## src/rtl/load_pkg.sv

```systemverilog
// Program loader shared types.
//   load_state_e : loader FSM states
//   TGT_INSTR / TGT_DATA : frame header target codes
//   is_tgt()     : 1 when a header byte names a valid target
package load_pkg;

  typedef enum logic [2:0] {
    IDLE,
    LEN_LO,
    LEN_HI,
    DATA,
    DONE,
    ERR
  } load_state_e;

  localparam logic [7:0] TGT_INSTR = 8'h00;
  localparam logic [7:0] TGT_DATA  = 8'h01;

  function automatic logic is_tgt(input logic [7:0] b);
    return (b == TGT_INSTR) || (b == TGT_DATA);
  endfunction

endpackage

```

## src/rtl/prog_load_sequencer_word_assembler.sv

```systemverilog
// word_assembler: packs four LSB-first bytes into a 32-bit word.
//   clk, rst      : clock, async active-high reset
//   clr           : sync clear of byte counter and partial word
//   byte_valid    : byte_in is valid this cycle
//   byte_in[7:0]  : incoming byte
//   word[31:0]    : assembled word, valid while word_valid is high
//   word_valid    : 1 on the cycle the 4th byte arrives (combinational)
module word_assembler (
  input  logic        clk,
  input  logic        rst,
  input  logic        clr,
  input  logic        byte_valid,
  input  logic [7:0]  byte_in,
  output logic [31:0] word,
  output logic        word_valid
);

  logic [1:0]  cnt;
  // Only three bytes ever need storing; the 4th is taken straight from byte_in.
  logic [23:0] sr;

  assign word_valid = byte_valid && (cnt == 2'd3);
  assign word       = {byte_in, sr};

  always_ff @(posedge clk or posedge rst) begin
    if (rst) begin
      cnt <= '0;
      sr  <= '0;
    end else if (clr) begin
      cnt <= '0;
      sr  <= '0;
    end else if (byte_valid) begin
      cnt <= cnt + 2'd1;
      sr  <= {byte_in, sr[23:8]};
    end
  end

endmodule

```

## src/rtl/prog_load_sequencer.sv

```systemverilog
// prog_load_sequencer: decodes a UART program frame (TGT, LEN_LO, LEN_HI,
// N x 4 bytes LSB first) into memory writes, holds the CPU until the image
// is complete, then hands the memory write port to the CPU.
//   clk, reset        : clock, async active-high reset
//   rx_valid/rx_byte  : received byte strobe and value
//   load_req          : restart loading from DONE or ERR
//   cpu_we/sel/addr/wdata : CPU write request
//   mem_we/sel/addr/wdata : arbitrated memory write port
//   cpu_hold          : CPU stalled
//   load_done         : image loaded, CPU running
//   load_err          : frame aborted
module prog_load_sequencer
  import load_pkg::*;
#(
  parameter int ADDR_W      = 14,
  parameter int TIMEOUT_CYC = 5000000
) (
  input  logic              clk,
  input  logic              reset,
  input  logic              rx_valid,
  input  logic [7:0]        rx_byte,
  input  logic              load_req,
  input  logic              cpu_we,
  input  logic              cpu_sel,
  input  logic [ADDR_W-1:0] cpu_addr,
  input  logic [31:0]       cpu_wdata,
  output logic              mem_we,
  output logic              mem_sel,
  output logic [ADDR_W-1:0] mem_addr,
  output logic [31:0]       mem_wdata,
  output logic              cpu_hold,
  output logic              load_done,
  output logic              load_err
);

  localparam int              TW        = $clog2(TIMEOUT_CYC + 1);
  localparam logic [TW-1:0]   TO_LAST   = TW'(TIMEOUT_CYC - 1);
  localparam int unsigned     MAX_WORDS = 32'd1 << ADDR_W;

  load_state_e       state;
  logic              tgt;
  logic [7:0]        len_lo;
  logic [15:0]       len;
  logic [ADDR_W-1:0] idx;
  logic [TW-1:0]     to_cnt;

  logic              ld_we;
  logic [ADDR_W-1:0] ld_addr;
  logic [31:0]       ld_wdata;

  logic [31:0]       asm_word;
  logic              asm_valid;
  logic              active;
  logic              expire;
  logic              last_word;
  logic [15:0]       len_n;
  logic              sel_ld;

  word_assembler u_asm (
    .clk        (clk),
    .rst        (reset),
    .clr        (state != DATA),
    .byte_valid (rx_valid && (state == DATA)),
    .byte_in    (rx_byte),
    .word       (asm_word),
    .word_valid (asm_valid)
  );

  assign active    = (state == LEN_LO) || (state == LEN_HI) || (state == DATA);
  // A byte arriving on the expiry cycle is consumed instead of aborting.
  assign expire    = active && !rx_valid && (to_cnt == TO_LAST);
  assign last_word = (32'(idx) + 32'd1) == 32'(len);
  assign len_n     = {rx_byte, len_lo};

  always_ff @(posedge clk or posedge reset) begin
    if (reset) begin
      state     <= IDLE;
      tgt       <= 1'b0;
      len_lo    <= '0;
      len       <= '0;
      idx       <= '0;
      to_cnt    <= '0;
      ld_we     <= 1'b0;
      ld_addr   <= '0;
      ld_wdata  <= '0;
      cpu_hold  <= 1'b1;
      load_done <= 1'b0;
      load_err  <= 1'b0;
    end else begin
      ld_we  <= 1'b0;
      // Every active-state entry coincides with a byte, so clearing on
      // rx_valid also covers the clear-on-entry rule.
      to_cnt <= (!active || rx_valid) ? '0 : to_cnt + TW'(1);

      unique case (state)
        IDLE: if (rx_valid) begin
          if (is_tgt(rx_byte)) begin
            tgt   <= rx_byte[0];
            state <= LEN_LO;
          end else begin
            state    <= ERR;
            load_err <= 1'b1;
          end
        end

        LEN_LO: if (rx_valid) begin
          len_lo <= rx_byte;
          state  <= LEN_HI;
        end else if (expire) begin
          state    <= ERR;
          load_err <= 1'b1;
        end

        LEN_HI: if (rx_valid) begin
          len <= len_n;
          if (len_n == 16'd0) begin
            state     <= DONE;
            cpu_hold  <= 1'b0;
            load_done <= 1'b1;
          end else if (32'(len_n) > MAX_WORDS) begin
            state    <= ERR;
            load_err <= 1'b1;
          end else begin
            state <= DATA;
          end
        end else if (expire) begin
          state    <= ERR;
          load_err <= 1'b1;
        end

        DATA: if (asm_valid) begin
          ld_we    <= 1'b1;
          ld_addr  <= idx;
          ld_wdata <= asm_word;
          idx      <= idx + ADDR_W'(1);
          // DONE is entered together with the final write; the mux keeps
          // the loader on the port for that cycle.
          if (last_word) begin
            state     <= DONE;
            cpu_hold  <= 1'b0;
            load_done <= 1'b1;
          end
        end else if (expire) begin
          state    <= ERR;
          load_err <= 1'b1;
        end

        DONE: if (load_req) begin
          state     <= IDLE;
          cpu_hold  <= 1'b1;
          load_done <= 1'b0;
          idx       <= '0;
          len       <= '0;
          len_lo    <= '0;
        end

        ERR: if (load_req) begin
          state    <= IDLE;
          load_err <= 1'b0;
          idx      <= '0;
          len      <= '0;
          len_lo   <= '0;
        end

        default: state <= IDLE;
      endcase
    end
  end

  assign sel_ld    = (state != DONE) || ld_we;
  assign mem_we    = sel_ld ? ld_we    : cpu_we;
  assign mem_sel   = sel_ld ? tgt      : cpu_sel;
  assign mem_addr  = sel_ld ? ld_addr  : cpu_addr;
  assign mem_wdata = sel_ld ? ld_wdata : cpu_wdata;

endmodule

```

## config.mk

```make
export PLATFORM = ihp-sg13g2
export DESIGN_NAME = prog_load_sequencer
export DESIGN_NICKNAME = d
export VERILOG_FILES = /design/src/rtl/load_pkg.sv /design/src/rtl/prog_load_sequencer_word_assembler.sv /design/src/rtl/prog_load_sequencer.sv
export SDC_FILE = /design/constraint.sdc
export NUM_CORES = 1
export LEC_CHECK = 0
export BUFFER_PORTS_ARGS = -buffer_cell sg13g2_buf_2
export CAP_MARGIN = 15
export CORE_MARGIN = 35
export CORE_UTILIZATION = 44
export CTS_CLUSTER_DIAMETER = 80
export DETAILED_ROUTE_END_ITERATION = 8
export PLACE_DENSITY = 0.76
export REMOVE_ABC_BUFFERS = 1
export SYNTH_ARGS = -nofsm -noshare
export SYNTH_HDL_FRONTEND = slang
export SYNTH_SLANG_ARGS = --single-unit
```

## constraint.sdc

```tcl
create_clock -name clk -period 4.58 [get_ports clk]
set_clock_uncertainty 0.2 [all_clocks]
set_input_delay 0.229 -clock clk [delete_from_list [all_inputs] [get_ports clk]]
set_output_delay 0.229 -clock clk [all_outputs]
set_load 0.03 [all_outputs]
```

## ihp-sg13g2_excerpts/config.mk

```make
# From ihp-sg13g2/config.mk (excerpt)
# A value set with ?= is a default, which the design's own settings replace.
export DONT_USE_CELLS += \
sg13g2_lgcp_1 \
sg13g2_sighold \
sg13g2_slgcp_1 \
sg13g2_dfrbp_2
export IO_PLACER_V ?= Metal2
export IO_PLACER_H ?= Metal3
export MIN_ROUTING_LAYER    ?= Metal2
export MAX_ROUTING_LAYER    ?= Metal5
```

## ihp-sg13g2_excerpts/tech.lef

```lef
# From ihp-sg13g2/lef/sg13g2_tech.lef (excerpt)
LAYER Metal2
  TYPE ROUTING ;
  DIRECTION VERTICAL ;
  PITCH 0.48 ;
  WIDTH 0.20 ;
END Metal2
LAYER Metal3
  TYPE ROUTING ;
  DIRECTION HORIZONTAL ;
  PITCH 0.42 ;
  WIDTH 0.20 ;
END Metal3
LAYER Metal4
  TYPE ROUTING ;
  DIRECTION VERTICAL ;
  PITCH 0.48 ;
  WIDTH 0.20 ;
END Metal4
LAYER Metal5
  TYPE ROUTING ;
  DIRECTION HORIZONTAL ;
  PITCH 0.42 ;
  WIDTH 0.20 ;
END Metal5
# From ihp-sg13g2/lef/sg13g2_stdcell.lef (excerpt)
SITE CoreSite
  CLASS CORE ;
  SIZE 0.48 BY 3.78 ;
END CoreSite
```

## ihp-sg13g2_excerpts/setRC.tcl

```tcl
# From ihp-sg13g2/setRC.tcl (excerpt)
# kohm/um and pF/um, for estimates until the routed wires are extracted.
set_layer_rc -layer Metal2 -resistance 2.53519E-03 -capacitance 1.69121E-04
set_layer_rc -layer Metal3 -resistance 1.54329E-03 -capacitance 1.82832E-04
set_layer_rc -layer Metal4 -resistance 6.31424E-04 -capacitance 1.66454E-04
set_layer_rc -layer Metal5 -resistance 6.84051E-04 -capacitance 8.57431E-05
set_wire_rc -signal -resistance 2.07259E-03 -capacitance 1.73072E-04
set_wire_rc -clock -resistance 2.48603E-03 -capacitance 1.44812E-04
```

## ihp-sg13g2_excerpts/cells.lib

```liberty
/* Excerpt of the cell library that the flow read, with its values unchanged. It holds, for a
   selection of cell families, the type with the most instances after synthesis (run 1). Some cells
   of the worst setup path after layout (run 1) are included. Some of that path's arcs have their
   delay table, in full. Of an arc's conditions, only those that set its delay on the path are kept.
   Further tables are examples, with their first few index points only. Everything else is left out.
   */
/* ihp-sg13g2/lib/sg13g2_stdcell_typ_1p20V_25C.lib */
library (sg13g2_stdcell_typ_1p20V_25C) {
  delay_model : table_lookup;
  capacitive_load_unit (1,pf);
  leakage_power_unit : "1pW";
  time_unit : "1ns";
  voltage_unit : "1V";
  nom_temperature : 25;
  nom_voltage : 1.2;
  operating_conditions (sg13g2_stdcell_typ_1p20V_25C) {
    process : 1;
    temperature : 25;
    voltage : 1.2;
  }
  lu_table_template (TIMING_DELAY_7x7ds1) {
    variable_1 : input_net_transition;
    variable_2 : total_output_net_capacitance;
  }
  power_lut_template (passive_POWER_7x1ds1) {
    variable_1 : input_transition_time;
  }
  cell (sg13g2_dfrbpq_1) {
    area : 48.9888;
    cell_leakage_power : 510.516;
    pin (Q) {
      direction : "output";
      function : "IQ";
      max_capacitance : 0.3;
    }
    pin (CLK) {
      direction : "input";
      capacitance : 0.00276968;
      internal_power () {
        rise_power (passive_POWER_7x1ds1) {
          index_1 ("0.0186, 0.0966");
          values ( \
            "0.0110468, 0.0106605" \
          );
        }
      }
    }
    pin (D) {
      direction : "input";
      capacitance : 0.00141962;
    }
    pin (RESET_B) {
      direction : "input";
      capacitance : 0.00508666;
    }
    ff (IQ,IQN) {
      clear : "RESET_B'";
      clocked_on : "CLK";
      next_state : "D";
    }
  }
  cell (sg13g2_mux2_1) {
    area : 18.144;
    cell_leakage_power : 246.339;
    pin (X) {
      direction : "output";
      function : "(!S*A0)+(S*A1)";
      max_capacitance : 0.3;
      timing () {
        related_pin : "S";
        timing_sense : negative_unate;
        timing_type : combinational;
        when : "(A0 * !A1)";
        cell_fall (TIMING_DELAY_7x7ds1) {
          index_1 ("0.0186, 0.0966, 0.174, 0.3294, 0.6408, 1.263, 2.5074");
          index_2 ("0.001, 0.0234, 0.039, 0.0648, 0.108, 0.18, 0.3");
          values ( \
            "0.138607, 0.204684, 0.240811, 0.299048, 0.395457, 0.555442, 0.821987", \
            "0.171992, 0.237997, 0.274246, 0.332492, 0.428918, 0.58914, 0.855724", \
            "0.193266, 0.259153, 0.295551, 0.353757, 0.450214, 0.610351, 0.876965", \
            "0.223782, 0.289763, 0.326061, 0.384371, 0.480781, 0.640974, 0.90745", \
            "0.268417, 0.334422, 0.370815, 0.429111, 0.525507, 0.685743, 0.952196", \
            "0.330238, 0.396961, 0.433315, 0.491585, 0.588106, 0.748273, 1.01484", \
            "0.412935, 0.481315, 0.517845, 0.576458, 0.672935, 0.833431, 1.0999" \
          );
        }
      }
    }
    pin (A0) {
      direction : "input";
      capacitance : 0.00278055;
    }
    pin (A1) {
      direction : "input";
      capacitance : 0.00288461;
    }
    pin (S) {
      direction : "input";
      capacitance : 0.00505031;
    }
  }
  cell (sg13g2_nand2b_1) {
    area : 9.072;
    pin (Y) {
      direction : "output";
      function : "!(!A_N*B)";
      max_capacitance : 0.3;
      timing () {
        related_pin : "A_N";
        timing_sense : positive_unate;
        timing_type : combinational;
        cell_fall (TIMING_DELAY_7x7ds1) {
          index_1 ("0.0186, 0.0966, 0.174, 0.3294, 0.6408, 1.263, 2.5074");
          index_2 ("0.001, 0.0234, 0.039, 0.0648, 0.108, 0.18, 0.3");
          values ( \
            "0.0626503, 0.158686, 0.222765, 0.32854, 0.505194, 0.799829, 1.29049", \
            "0.0948581, 0.191487, 0.25572, 0.361616, 0.538731, 0.83314, 1.32399", \
            "0.11484, 0.211766, 0.276001, 0.381948, 0.558875, 0.853438, 1.34449", \
            "0.142651, 0.240671, 0.305152, 0.411212, 0.588038, 0.882696, 1.37386", \
            "0.179495, 0.280579, 0.34457, 0.450354, 0.627321, 0.922105, 1.41301", \
            "0.224471, 0.333789, 0.397423, 0.502937, 0.67897, 0.973889, 1.46451", \
            "0.27708, 0.403655, 0.467955, 0.573956, 0.750569, 1.04411, 1.53455" \
          );
        }
      }
    }
    pin (A_N) {
      direction : "input";
      capacitance : 0.00224218;
    }
    pin (B) {
      direction : "input";
      capacitance : 0.00302537;
    }
  }
  cell (sg13g2_nor2_1) {
    area : 7.2576;
    cell_leakage_power : 82.9235;
    pin (Y) {
      direction : "output";
      function : "!(A+B)";
      max_capacitance : 0.3;
    }
    pin (A) {
      direction : "input";
      capacitance : 0.00304068;
    }
    pin (B) {
      direction : "input";
      capacitance : 0.00291906;
    }
  }
  cell (sg13g2_nor3_1) {
    area : 9.072;
    pin (Y) {
      direction : "output";
      function : "!(A+B+C)";
      max_capacitance : 0.3;
      timing () {
        related_pin : "C";
        timing_sense : negative_unate;
        timing_type : combinational;
        cell_rise (TIMING_DELAY_7x7ds1) {
          index_1 ("0.0186, 0.0966, 0.174, 0.3294, 0.6408, 1.263, 2.5074");
          index_2 ("0.001, 0.0234, 0.039, 0.0648, 0.108, 0.18, 0.3");
          values ( \
            "0.05497, 0.255903, 0.392517, 0.618077, 0.995398, 1.62475, 2.67217", \
            "0.079928, 0.28532, 0.42247, 0.648649, 1.02742, 1.6559, 2.70405", \
            "0.0963977, 0.315647, 0.452484, 0.678887, 1.0568, 1.68655, 2.73439", \
            "0.11943, 0.375461, 0.516709, 0.74326, 1.12112, 1.75048, 2.79877", \
            "0.152682, 0.473243, 0.633798, 0.873176, 1.25466, 1.88333, 2.93113", \
            "0.200094, 0.611651, 0.809913, 1.09075, 1.50509, 2.14683, 3.19143", \
            "0.268871, 0.802406, 1.05985, 1.41127, 1.91209, 2.6306, 3.7215" \
          );
        }
      }
    }
    pin (A) {
      direction : "input";
      capacitance : 0.00301098;
    }
    pin (B) {
      direction : "input";
      capacitance : 0.00302226;
    }
    pin (C) {
      direction : "input";
      capacitance : 0.00289876;
    }
  }
}
```

* Word level (Yosys, flattened, before mapping) *
Index checks and enable logic that the tools add are counted.

operators by class
  add/subtract/negate cells = 4
  $lt $le $gt $ge = 1
  equal/unequal tests = 26
  multiplexer cells = 52
  reduce and logical (&&, ||, !) cells = 29

operators with widths
  kind                                                                               count
  24-bit two-way mux                                                                 2
  14-bit two-way mux                                                                 3
  16-bit two-way mux                                                                 2
  32-bit two-way mux                                                                 1
  16-bit case mux with 2 select lines                                                1
  3-bit two-way mux                                                                  10
  14-bit case mux with 2 select lines                                                1
  23-bit by 1-bit adder with 23-bit output, second input constant                    1
  23-bit == test, second input constant                                              1
  23-bit two-way mux                                                                 1
  1-bit two-way mux                                                                  22
  2-bit inequality test, second input constant                                       10
  15-bit by 16-bit == test with 1-bit output                                         1
  16-bit by 15-bit greater-than comparator with 1-bit output, second input constant  1
  16-bit logical NOT                                                                 1
  8-bit two-way mux                                                                  2
  8-bit case mux with 2 select lines                                                 1
  14-bit by 1-bit adder with 15-bit output, second input constant                    1
  3-bit case mux with 5 select lines                                                 1
  3-bit AND reduction                                                                5
  14-bit by 1-bit adder with 14-bit output, second input constant                    1
  3-bit inequality test, second input constant                                       3
  8-bit by 1-bit == test with 1-bit output, second input constant                    1
  8-bit logical NOT                                                                  1
  21 further kinds                                                                   38

storage, ports and cells
  register bits after elaboration = 141

* Logic depth before layout (Yosys ltp) *
Gate-level depths: netlist (run 1).

  depth after elaboration = 8
  gate-level depth with buffers = 9
  mapped depth without buffers = 7

* Hierarchy *
A second synthesis (run 1) with hierarchy kept.

unflattened totals
  cell total of the unflattened synthesis = 757
  area, all modules = 13,662.3 µm²

by module, submodules not included
  module               times used  cells an instance  area an instance (µm²)  sequential area each (µm²)
  prog_load_sequencer  1           634                11,232.8                5,633.7
  word_assembler       1           123                2,429.5                 1,273.7

* Worst setup path before layout (run 1) *
OpenSTA, ideal clock, no wires.

  path type = register to register
  from = reg to_cnt[0]
  to = reg to_cnt[21]
  setup time = 122 ps
  data arrival time = 1,228 ps
  data required time = 4,258 ps
  path slack = 3,030 ps
  cell stages (with the launch flop) = 9
  period minus slack after synthesis = 1,550 ps
  cells stage by stage = dfrbpq_1 and4_1 buf_8 nand4_1 buf_4 nor3_2 nand4_1 nor2_2 mux2_1

on the way
  cells in the longest elaborated chain, start to end = 2

RTL lines
  what                                      RTL line                   text
  from (decl)                               prog_load_sequencer.sv:45  logic [TW-1:0] to_cnt;
  from (signal assigned)                    prog_load_sequencer.sv:93  to_cnt <= (!active || rx_valid) ? '0 : to_cnt + TW'(1);
  23-bit by 1-bit adder with 23-bit output  prog_load_sequencer.sv:93
  23-bit two-way mux                        prog_load_sequencer.sv:93

Every way passes these cells.
A chain may end at the register's enable or synchronous reset.

* Worst setup path in the final report (run 1) *
  from = reg state[1]
  to = out mem_wdata[5]

on the way
  cells in the longest elaborated chain, start to end = 3

RTL lines
  what                    RTL line                    text
  from (decl)             prog_load_sequencer.sv:40   load_state_e state;
  from (signal assigned)  prog_load_sequencer.sv:77   state <= IDLE;
  from (signal assigned)  prog_load_sequencer.sv:99   state <= LEN_LO;
  from (signal assigned)  prog_load_sequencer.sv:101  state <= ERR;
  3-bit inequality test   prog_load_sequencer.sv:170  assign sel_ld = (state != DONE) || ld_we;
  1-bit logical OR        prog_load_sequencer.sv:170
  32-bit two-way mux      prog_load_sequencer.sv:174  assign mem_wdata = sel_ld ? ld_wdata : cpu_wdata;
  to (decl)               prog_load_sequencer.sv:30   output logic [31:0] mem_wdata,

Every way passes these cells.

* Use of the excerpt's cells after synthesis (run 1) *
cells by type
  cell type                      count  area of all instances (µm²)
  dfrbpq_1                       141    6,907.4
  mux2_1                         99     1,796.3
  nor2_1                         72     522.5
  nor3_1                         10     90.7
  nand2b_1                       9      81.6
  types not in the excerpt (29)  409    3,989.5
  all cells                      740    13,388.1

* Cell delays on the worst setup path of the routed design (run 1) *
Extracted parasitics: loads include the wires, and delays are computed at the effective capacitance, not at the whole load.

start of the path
  path type = register to output
  clock arrival at the launching flip-flop = 0.3611 ns

arc by arc
  cell type  arc       edges         wire delay to the input (ns)  slew at the input (ns)  output load (pF)  cell delay (ns)
  dfrbpq_1   CLK to Q  rise to fall  0.0000                        0.0235                  0.0195            0.2018
  nand2b_1   A_N to Y  fall to fall  0.0000                        0.0676                  0.0219            0.1728
  nor3_1     C to Y    fall to rise  0.0002                        0.1377                  0.0332            0.3872
  buf_1      A to X    rise to rise  0.0002                        0.4368                  0.0477            0.2855
  buf_1      A to X    rise to rise  0.0013                        0.2004                  0.0463            0.2389
  buf_1      A to X    rise to rise  0.0021                        0.1939                  0.0535            0.2581
  mux2_1     S to X    rise to fall  0.0014                        0.2226                  0.0059            0.2173
  buf_2      A to X    fall to fall  0.0001                        0.0423                  0.0360            0.1188

end of the path
  data arrival time = 2.2475 ns
  data required time = 4.1510 ns
  path slack = 1.9035 ns

==> impl_metrics.py, run 1 <==
metrics = {
    "logic_synthesis": {
        "ys_seq_area_frac": 0.516,
        "synth_warnings": 1,
        "synth_largest_area_cell": "dfrbpq_1",
        "ys_top_cells_by_area": "dfrbpq_1 52%, mux2_1 13%, nor2_1 3.9%, o21ai_1 3.9%, nand3_1 2.6%",
        "synthMuxAreaShare": 0.134,
        "synth_cells": 740,
        "yosysTopAreaCellShare": 0.516,
        "synth-simple-area-share": 0.176,
        "synth-compound-area-share": 0.0788,
        "synthesis.area_um2": 13400,
        "synth_comb_area_leader": "simple AND/OR/NAND/NOR gates",
        "synth-seq-cells": 141,
        "synthXorXnorAreaFrac": 0.0379,
        "synthFlopType": "dfrbpq_1",
        "netlist-cell-type-count": 34,
        "syn_avg_cell_area_um2": 18.1,
    },
    "global_routing": {
        "first_global_vias": 5966,
        "grt_antenna_before_repair": 0,
        "grt.total_usage": 0.0598,
        "grt_pass1_wl_mm": 41.2,
        "gr-total-overflow": 0,
        "grt_max_degree": 17,
    },
    "die": {
        "tap_cells": 0,
        "rows": 45,
        "start_util": 0.452,
        "die_x_um": 244,
        "dieArea_um2": 59700,
        "die_h_um": 244,
        "io_pins": 111,
        "fp.coreArea_um2": 29600,
    },
    "cells_and_area": {
        "num-nets-final": 984,
        "seq_area_um2": 6910,
        "syn_to_final_growth_pct": 20.1,
        "layout.cells.non_filler": 935,
        "drive_above_1_share": 0.180,
        "multi_input_area_um2": 5710,
        "diodes": 0,
        "fillers": 1566,
    },
    "critical_path": {
        "cp.required_ps": 4150,
        "critPathLaunchType": "register",
        "cp_max_fo": 8,
        "cp-end-kind": "output port",
        "cp_data_arrival_time_ps": 2250,
        "criticalPathCategory": "register to output port",
    },
    "detailed_routing": {
        "wl_per_cell_um": 28.8,
        "firstDrtPassIters": 4,
        "first_iter_violations": 236,
        "vias": 5743,
        "metal4_length_um": 550,
        "drt-total-wl_mm": 26.9,
        "wl_metal3_mm": 10.8,
        "ant_nets": 0,
        "vias_per_cell": 6.14,
        "wl_metal2_mm": 15.6,
        "drc": 0,
    },
    "clocking": {
        "cts_buffers": 49,
        "ctsResizeCount": 0,
        "clock_latency_ps": 370,
        "clk_pin_slew_ps": 30,
        "h-tree-depth": 5,
        "root_buffer": "buf_8",
        "clockBufferDepth": 3,
        "clock_sinks": 141,
        "tritoncts": "done",
    },
    "place": {
        "portBuffers": 110,
        "place_hpwl_mm": 20.4,
        "dp.cells": 864,
        "place_congestion": 0.525,
    },
    "worst_hold_path": {
        "holdCritPathClass": "input port to register",
    },
    "sta": {
        "finalCritPeriodShare": 0.584,
        "setup_viol": 0,
        "slew_headroom": 0.789,
        "rsz0062_at_grt": "false",
        "worst_slew_pin_slew_ps": 529,
        "drv_slew": 0,
        "tns_ps": 0,
        "finalHoldViolations": 0,
        "drv_fanout": 1,
        "final.min_clock_period_ps": 2680,
        "clock.fmax_mhz": 374,
    },
    "status": {
        "violations": "fanout limit",
        "status": "finished, violations left",
    },
    "power": {
        "p_leak_nw": 958,
        "max-vdd-ir-drop_mv": 3.15,
        "pwr_density_cell_nw_per_um2": 257,
    },
    "run": {
        "max_cap_viol_count": 0,
    },
}
-- power breakdown --
| part | switching (mW) | internal (mW) |
|---|---|---|
| Combinational | 0.493 | 0.342 |
| Sequential | 0.0384 | 1.77 |
| Clock | 0.448 | 1.04 |
| Total | 0.979 | 3.16 |
-- flip-flops by register name, indices dropped and copies added, names as in the netlist --
| register | flops |
|---|---|
| state | 3 |
| ld_we | 1 |
| len | 16 |
| idx | 14 |
| len_lo | 8 |
| cpu_hold | 1 |
| load_err | 1 |
| u_asm.cnt | 2 |
| load_done | 1 |
| ld_wdata | 32 |
| ld_addr | 14 |
| u_asm.sr | 24 |
| tgt | 1 |
| to_cnt | 23 |
-- cells in the mapped netlist, drive strengths merged, types with 6 or more instances --
library cell / number
nand2b: 9
xor2: 16
and4: 6
inv: 38
dfrbpq: 141
nand3: 38
nand4: 14
a21oi: 38
a22oi: 10
mux2: 99
or3: 6
buf: 60
o21ai: 57
nor3: 13
nor4: 17
nor2: 74
xnor2: 19
nand2: 28
nand3b: 7
and2: 33
-- cell families after synthesis --
family                 after synthesis
AND/OR/NAND/NOR                    256
buffers and inverters               98
flip-flops                         141
AO/OA/AOI/OAI                      111
multiplexers                        99
XOR/XNOR                            35
-- per-stage QoR --
step           hold slack, ps  setup WS, ps  utilization  power (mW)  area [um^2]
2_1_floorplan            62.3           915            -        2.46        12800
4_1_cts                  8.03          1850        0.543        4.16        16100
6_report                 20.1          1900        0.543        4.14        16100
3_3_place_gp             77.9          2340        0.485        2.65        14400
5_1_grt                  16.1          1680        0.543        4.29        16100
3_5_place_dp             83.6          2240        0.485        2.66        14400
-- what timing repair did --
item / in CTS / in global routing
setup buffers: 0 / 0
endpoints found under the setup margin: 0 / 0
hold endpoints to repair: 34 / 0
hold buffers: 9 / 0
-- worst max-delay path, cell delays in order (launching register included) --
cell	delay, ps
dfrbpq_1	200
nand2b_1	170
nor3_1	390
buf_1	290
buf_1	240
buf_1	260
mux2_1	220
buf_2	120
-- layout make-up --
| class | instances | area share |
|---|---|---|
| Sequential cell | 141 | 0.429 |
| Inverter | 38 | 0.0130 |
| Clock inverter | 13 | 0.00440 |
| Multi-Input combinational cell | 501 | 0.355 |
| Timing Repair Buffer | 193 | 0.105 |
| Clock buffer | 49 | 0.0935 |
-- per-layer routing --
metal,vias up,share of wire,track usage
Metal5,-,0,0
Metal3,96,0.40,0.0881
Metal2,2587,0.58,0.157
Metal4,0,0.020,0.00153
Metal1,3060,-,-
-- cell usage in the layout, fill, tap and decap left out, types with 2 or more instances in the layout --
cell           instances
nor4_1                15
nor2b_1                3
dfrbpq_1             141
xnor2_1               19
nand3b_1               7
a221oi_1               2
or4_1                  4
a21o_1                 4
buf_2                110
inv_1                 50
buf_16                16
mux2_1                99
and2_1                33
nand3_1               38
a22oi_1               10
buf_8                 33
and4_1                 6
nand4_1               14
o21ai_1               57
nor2_1                72
or2_1                  3
nor3_2                 3
buf_1                 74
nor2_2                 2
nor4_2                 2
a21oi_1               37
nand2_1               28
nor3_1                10
nand2b_1               9
dlygate4sd3_1          9
or3_1                  6
xor2_1                16
-- final timing paths --
check                                       startpoint                endpoint  slack [ps]  cells past startpoint
max in group asynchronous                        reset      idx[1]$_DFFE_PP0P_        3210                      6
min in group asynchronous                        reset    to_cnt[14]$_DFF_PP0_          30                      2
worst min register to register  ld_addr[8]$_DFFE_PP0P_  ld_addr[8]$_DFFE_PP0P_          90                      2
worst max register to register      idx[1]$_DFFE_PP0P_    state[1]$_DFFE_PP0P_        2410                      6
worst max-delay path              state[1]$_DFFE_PP0P_            mem_wdata[5]        1900                      7
worst min-delay path                        rx_byte[6]     len[14]$_DFFE_PP0P_          20                      4
(Power assumes the default switching activity.)
==> run 2, diff against run 1 <==
Settings changed: ABC_AREA from default to 1.
Clock period 4.58 ns to 2.57 ns, I/O delays scaled along.
==> run 2 against run 1 <==
Effect of this change:
- the flow still finishes with violations (fanout limit)
- combinational power grew 64%
- critical path depth grew 7
- routed wire length shrank 4.6%
- area after synthesis shrank 5.5%
- utilization grew 1.1 points
- count of clock-buffer cells in the layout is the same
- setup slack lost 1600 ps
- die area shrank 3.9%
- total power grew 76%
- hold slack gained 61 ps
- largest cell class unchanged
==> impl_metrics.py, run 2 <==
metrics = {
    "status": {
        "status": "finished, violations left",
        "violations": "fanout limit",
    },
    "sta": {
        "finalHoldViolations": 0,
        "drv_slew": 0,
        "setup_viol": 0,
        "final.min_clock_period_ps": 2240,
        "rsz0062_at_grt": "false",
        "fin_ws_ps": 330,
        "drv_fanout": 1,
        "hold_ws_ps": 81.2,
        "finalCritPeriodShare": 0.872,
        "tns_ps": 0,
        "clock.fmax_mhz": 446,
        "worst_slew_pin_slew_ps": 375,
        "slew_headroom": 0.850,
    },
    "detailed_routing": {
        "vias_per_cell": 5.86,
        "ant_nets": 0,
        "drt-total-wl_mm": 25.7,
        "drc": 0,
        "vias": 5747,
        "firstDrtPassIters": 4,
        "wl_per_cell_um": 26.2,
        "first_iter_violations": 298,
    },
    "clocking": {
        "tritoncts": "done",
        "postCtsSetupBuffers": 0,
        "clk_pin_slew_ps": 30,
        "cts_buffers": 49,
        "clockBufferDepth": 3,
        "h-tree-depth": 5,
        "clock_sinks": 141,
        "root_buffer": "buf_8",
        "clock_latency_ps": 360,
    },
    "cells_and_area": {
        "syn_to_final_growth_pct": 23.4,
        "drive_above_1_share": 0.197,
        "num-nets-final": 1030,
        "fillers": 1474,
        "seq_area_um2": 6910,
        "final_common_cell": "dfrbpq_1",
        "reg_top3": "ld_wdata x32, u_asm.sr x24, to_cnt x23",
        "top_register": "ld_wdata",
        "multi_input_area_um2": 4980,
        "largest_reg_flops": 32,
        "final_cell_mix": "141 x dfrbpq_1, 123 x nand2_1, 113 x buf_2",
        "post-route-util": 0.554,
        "diodes": 0,
    },
    "global_routing": {
        "grt.total_usage": 0.0589,
        "grt_pass1_wl_mm": 39.9,
        "grt_max_degree": 17,
        "gr-total-overflow": 0,
        "first_global_vias": 5923,
        "grt_antenna_before_repair": 0,
    },
    "logic_synthesis": {
        "netlist-cell-type-count": 26,
        "yosysMostFrequentCell": "dfrbpq_1",
        "synth-seq-cells": 141,
        "ys_seq_area_frac": 0.546,
        "synth_common_cells": "141 x dfrbpq_1, 123 x nand2_1, 93 x o21ai_1, 87 x inv_1, 59 x mux2_1",
        "syn_avg_cell_area_um2": 16.5,
        "synthesis.area_um2": 12700,
        "synth_cells": 765,
        "synthFlopType": "dfrbpq_1",
        "synth_largest_area_cell": "dfrbpq_1",
        "synth_warnings": 1,
        "ys_top_cells_by_area": "dfrbpq_1 55%, mux2_1 8.5%, nand2_1 7.1%, o21ai_1 6.7%, nand3_1 3.9%",
        "yosysTopAreaCellShare": 0.546,
    },
    "die": {
        "tap_cells": 0,
        "rows": 44,
        "die_h_um": 240,
        "dieArea_um2": 57400,
        "die_x_um": 240,
        "io_pins": 111,
        "fp.coreArea_um2": 28200,
        "start_util": 0.449,
    },
    "place": {
        "portBuffers": 110,
        "place_congestion": 0.517,
        "pre_cts_ws_ps": 381,
        "place_hpwl_mm": 19.4,
    },
    "critical_path": {
        "r2r_end": "load_done$_DFFE_PP0P_",
        "regToRegStartpoint": "idx[0]$_DFFE_PP0P_",
        "r2r_cells": 14,
        "cp.required_ps": 2610,
        "cp_max_fo": 7,
        "criticalPathCategory": "register to register",
        "critPathLaunchType": "register",
        "cp_data_arrival_time_ps": 2280,
        "cp-end-kind": "register",
        "reg2reg_slack_ps": 330,
    },
    "power": {
        "pwr_density_cell_nw_per_um2": 467,
        "finalPower_mw": 7.30,
        "p_leak_nw": 898,
        "max-vdd-ir-drop_mv": 27.6,
    },
    "run": {
        "max_cap_viol_count": 0,
    },
    "worst_hold_path": {
        "min_from": "to_cnt[0]$_DFF_PP0_",
        "holdCritPathClass": "register to register",
        "min_path_cells": 1,
        "whs_endpoint": "to_cnt[0]$_DFF_PP0_",
    },
}
==> run 2: changes by cell type after synthesis, sizes merged, moves of 18 or more <==
cell / delta
buf: -26
o21ai: +36
a21oi: -18
nand2: +109
nor2: -21
nor3: +22
inv: +49
mux2: -40
and2: -27
==> run 2: area by class of cell <==
class	count	share of cell area
clock buffers	49	0.0964
clock inverters	13	0.00453
inverters	87	0.0303
multi-input cells	503	0.319
flip-flops and latches	141	0.442
repair buffers	188	0.107
==> run 2: how the worst max path moves through the flow <==
stage / from / endpoint / slack [ps]
5_1_grt: state[1]$_DFFE_PP0P_ / mem_wdata[24] / 80
4_1_cts: state[1]$_DFFE_PP0P_ / mem_wdata[24] / 150
2_1_floorplan: state[2]$_DFFE_PP0P_ / idx[10]$_DFFE_PP0P_ / -710
6_report: idx[0]$_DFFE_PP0P_ / load_done$_DFFE_PP0P_ / 330
3_5_place_dp: idx[0]$_DFFE_PP0P_ / load_done$_DFFE_PP0P_ / 380
3_3_place_gp: idx[0]$_DFFE_PP0P_ / cpu_hold$_DFFE_PP1P_ / 450
==> run 2: worst max-delay path, cell delays in order (launching register included) <==
cell and delay (ps):
dfrbpq_1 250, nand2_2 110, nor3_2 110, nand3_1 200, nor3_2 160, nand3_1 220, nor3_2 120, nand3_1 170
nand2_1 60, nand2_1 70, nor3_2 120, nand2_2 110, nand2_2 50, nand3_1 100, nand2_1 60
==> run 2: power by group <==
part	total [mW]	internal (mW)	switching [mW]
combinational	1.37	0.561	0.805
clock	2.64	1.86	0.784
sequential	3.29	3.21	0.0831
==> run 2: through the flow <==
stage | cell area, um^2 | cells
floorplan | 12400 | 731
global placement | 13900 | 908
detailed placement | 13900 | 908
CTS | 15600 | 981
global route | 15600 | 981
finish | 15600 | 981
==> run 2: kinds of logic after synthesis <==
kind of cell           share of synthesized area
flip-flops                                 0.546
AO/OA/AOI/OAI                             0.0862
multiplexers                              0.0846
buffers and inverters                     0.0612
XOR/XNOR                                  0.0126
AND/OR/NAND/NOR                            0.210
==> run 2: layer usage <==
metal / GRT usage / up-vias / routed length [um]
Metal1: - / 3067 / -
Metal2: 0.152 / 2558 / 14400
Metal3: 0.0881 / 120 / 10400
Metal4: 0.00260 / 2 / 862
Metal5: 0 / - / 38
==> run 2: repair_timing <==
| action | in CTS | in global routing |
|---|---|---|
| hold buffers | 11 | 0 |
| gates resized for setup | 0 | 1 |
| setup endpoints to repair | 0 | 33 |
| hold endpoints to repair | 43 | 0 |
==> run 3, diff against run 2 <==
Settings changed: CORE_UTILIZATION 44 to 57, PLACE_DENSITY 0.76 to 0.93.
==> run 3 against run 2 <==
Effect of this change:
- the flow still finishes with violations (fanout limit)
- combinational power is 5% higher
- register-to-register slack worse by 160 ps
- global-route usage is 2.6 points higher
- routed wire length is 23% higher
- flip-flop and latch count stayed put
- critical path depth is 4 higher
- final cell count is 0.92% higher
- total power is 1.7% higher
- non-clock buffer count is 9 higher
- via count is 15% higher
- count of clock-buffer cells in the layout stayed put
- largest power group unchanged
==> impl_metrics.py, run 3 (same netlist as run 2, synthesis figures left out) <==
metrics = {
    "critical_path": {
        "critPathLaunchType": "register",
        "reg2reg_slack_ps": 170,
        "cp_max_fo": 7,
        "r2r_cells": 18,
        "criticalPathCategory": "register to register",
        "crit_path_cell_trace": "nand2_2 -> nor3_2 -> nand3_1 -> buf_4 -> nor3_2 -> nand3_1 -> buf_1 -> nor2_2 -> nand3_1 -> nand2_2 -> nand2_2 -> nand2_2 -> nand2_2 -> nor2b_2 -> nand2_2 -> nand2_2 -> nand3_1 -> nand2_1",
        "cp.required_ps": 2610,
        "cp_data_arrival_time_ps": 2440,
        "critical_path.slowest_cell": "dfrbpq_1",
        "r2r_end": "load_done$_DFFE_PP0P_",
        "regToRegStartpoint": "idx[0]$_DFFE_PP0P_",
        "path_delay_family": "simple AND/OR/NAND/NOR gates",
        "cp-end-kind": "register",
        "critPathBufInv": 2,
        "cp_common_cell": "nand2_2",
        "cp_slowest_stage_delay_ps": 240,
    },
    "cells_and_area": {
        "final_cell_mix": "141 x dfrbpq_1, 123 x nand2_1, 114 x buf_2",
        "drive_above_1_share": 0.196,
        "final_area_um2": 15700,
        "diodes": 0,
        "final_common_cell": "dfrbpq_1",
        "num-nets-final": 1039,
        "top_register": "ld_wdata",
        "reg_top3": "ld_wdata x32, u_asm.sr x24, to_cnt x23",
        "post-route-util": 0.734,
        "syn_to_final_growth_pct": 23.9,
        "fillers": 794,
        "layout.cells.non_filler": 990,
        "largest_reg_flops": 32,
    },
    "worst_hold_path": {
        "min_path_cells": 1,
        "holdCritPathClass": "register to register",
        "whs_endpoint": "to_cnt[0]$_DFF_PP0_",
        "min_from": "to_cnt[0]$_DFF_PP0_",
    },
    "sta": {
        "hold_ws_ps": 90.8,
        "finalHoldViolations": 0,
        "fin_ws_ps": 170,
        "finalCritPeriodShare": 0.934,
        "rsz0062_at_grt": "false",
        "clock.fmax_mhz": 417,
        "drv_slew": 0,
        "tns_ps": 0,
        "slew_headroom": 0.850,
        "drv_fanout": 1,
        "final.min_clock_period_ps": 2400,
        "setup_viol": 0,
        "worst_slew_pin_slew_ps": 376,
    },
    "clocking": {
        "cts_buffers": 49,
        "clock_sinks": 141,
        "tritoncts": "done",
        "root_buffer": "buf_8",
        "clock_latency_ps": 380,
        "h-tree-depth": 5,
        "clockBufferDepth": 3,
        "clk_pin_slew_ps": 20,
    },
    "global_routing": {
        "first_global_vias": 6267,
        "grt_antenna_before_repair": 0,
        "gr-total-overflow": 0,
        "gr-usage-metal2": 0.234,
        "metal3_usage": 0.109,
        "grt_pass1_wl_mm": 46.9,
        "grt.total_usage": 0.0846,
        "metal4_usage": 0.00983,
        "grt_busiest_layer": "Metal2",
        "grt_max_degree": 17,
    },
    "detailed_routing": {
        "vias": 6607,
        "drc": 0,
        "first_iter_violations": 563,
        "vias_per_cell": 6.67,
        "firstDrtPassIters": 5,
        "drt-total-wl_mm": 31.7,
        "wl_per_cell_um": 32.0,
        "ant_nets": 0,
    },
    "die": {
        "tap_cells": 0,
        "rows": 38,
        "die_x_um": 219,
        "io_pins": 111,
        "dieArea_um2": 48000,
        "die_h_um": 219,
        "fp.coreArea_um2": 21400,
        "start_util": 0.592,
    },
    "power": {
        "pwr_density_cell_nw_per_um2": 473,
        "p_leak_nw": 500,
        "finalPower_mw": 7.42,
        "max-vdd-ir-drop_mv": 17.2,
    },
    "run": {
        "max_cap_viol_count": 0,
    },
    "place": {
        "dp.cells": 911,
        "pre_cts_ws_ps": 371,
        "portBuffers": 110,
        "place_hpwl_mm": 20.3,
        "place_congestion": 0.535,
        "dpl_cell_area_um2": 13900,
    },
    "status": {
        "status": "finished, violations left",
        "violations": "fanout limit",
    },
}
==> run 3: cell count changes in the layout (fill, tap and decap cells not counted) <==
cell	change
nand2b_2	-1
buf_4	+1
buf_1	+7
buf_2	+1
nand2b_1	+1
==> run 3: how the worst max path moves through the flow <==
| stage | start | to | slack (ps) | cells past startpoint |
|---|---|---|---|---|
| finish | idx[0]$_DFFE_PP0P_ | load_done$_DFFE_PP0P_ | 170 | 18 |
| global route | idx[0]$_DFFE_PP0P_ | load_done$_DFFE_PP0P_ | 20 | 19 |
| CTS | idx[0]$_DFFE_PP0P_ | cpu_hold$_DFFE_PP1P_ | 140 | 14 |
| detailed placement | idx[0]$_DFFE_PP0P_ | cpu_hold$_DFFE_PP1P_ | 370 | 15 |
| global placement | idx[0]$_DFFE_PP0P_ | cpu_hold$_DFFE_PP1P_ | 480 | 16 |
| floorplan | state[2]$_DFFE_PP0P_ | idx[10]$_DFFE_PP0P_ | -710 | 8 |
==> run 3: final cells by class <==
class                   count  area, um^2  share of cell area
flip-flops and latches    141        6910               0.441
inverters                  87         474              0.0302
clock buffers              49        1500              0.0959
multi-input cells         503        4970               0.317
repair buffers            197        1750               0.112
clock inverters            13        70.8             0.00451
==> run 3: power breakdown <==
group | total (mW) | switching [mW] | internal [mW]
registers | 3.30 | 0.0902 | 3.21
logic | 1.44 | 0.872 | 0.564
clock network | 2.69 | 0.833 | 1.86
total | 7.42 | 1.79 | 5.63
==> run 3: repair_timing <==
action	in CTS	in global routing
setup buffers	0	6
hold buffers	11	0
setup endpoints to repair	0	5
resized for setup	0	0
hold endpoints to repair	60	0
==> run 3: routing by layer <==
| layer | vias to the layer above | wire length, um |
|---|---|---|
| Metal2 | 3044 | 17100 |
| Metal1 | 3081 | - |
| Metal5 | - | 54 |
| Metal3 | 462 | 11400 |
| Metal4 | 20 | 3080 |
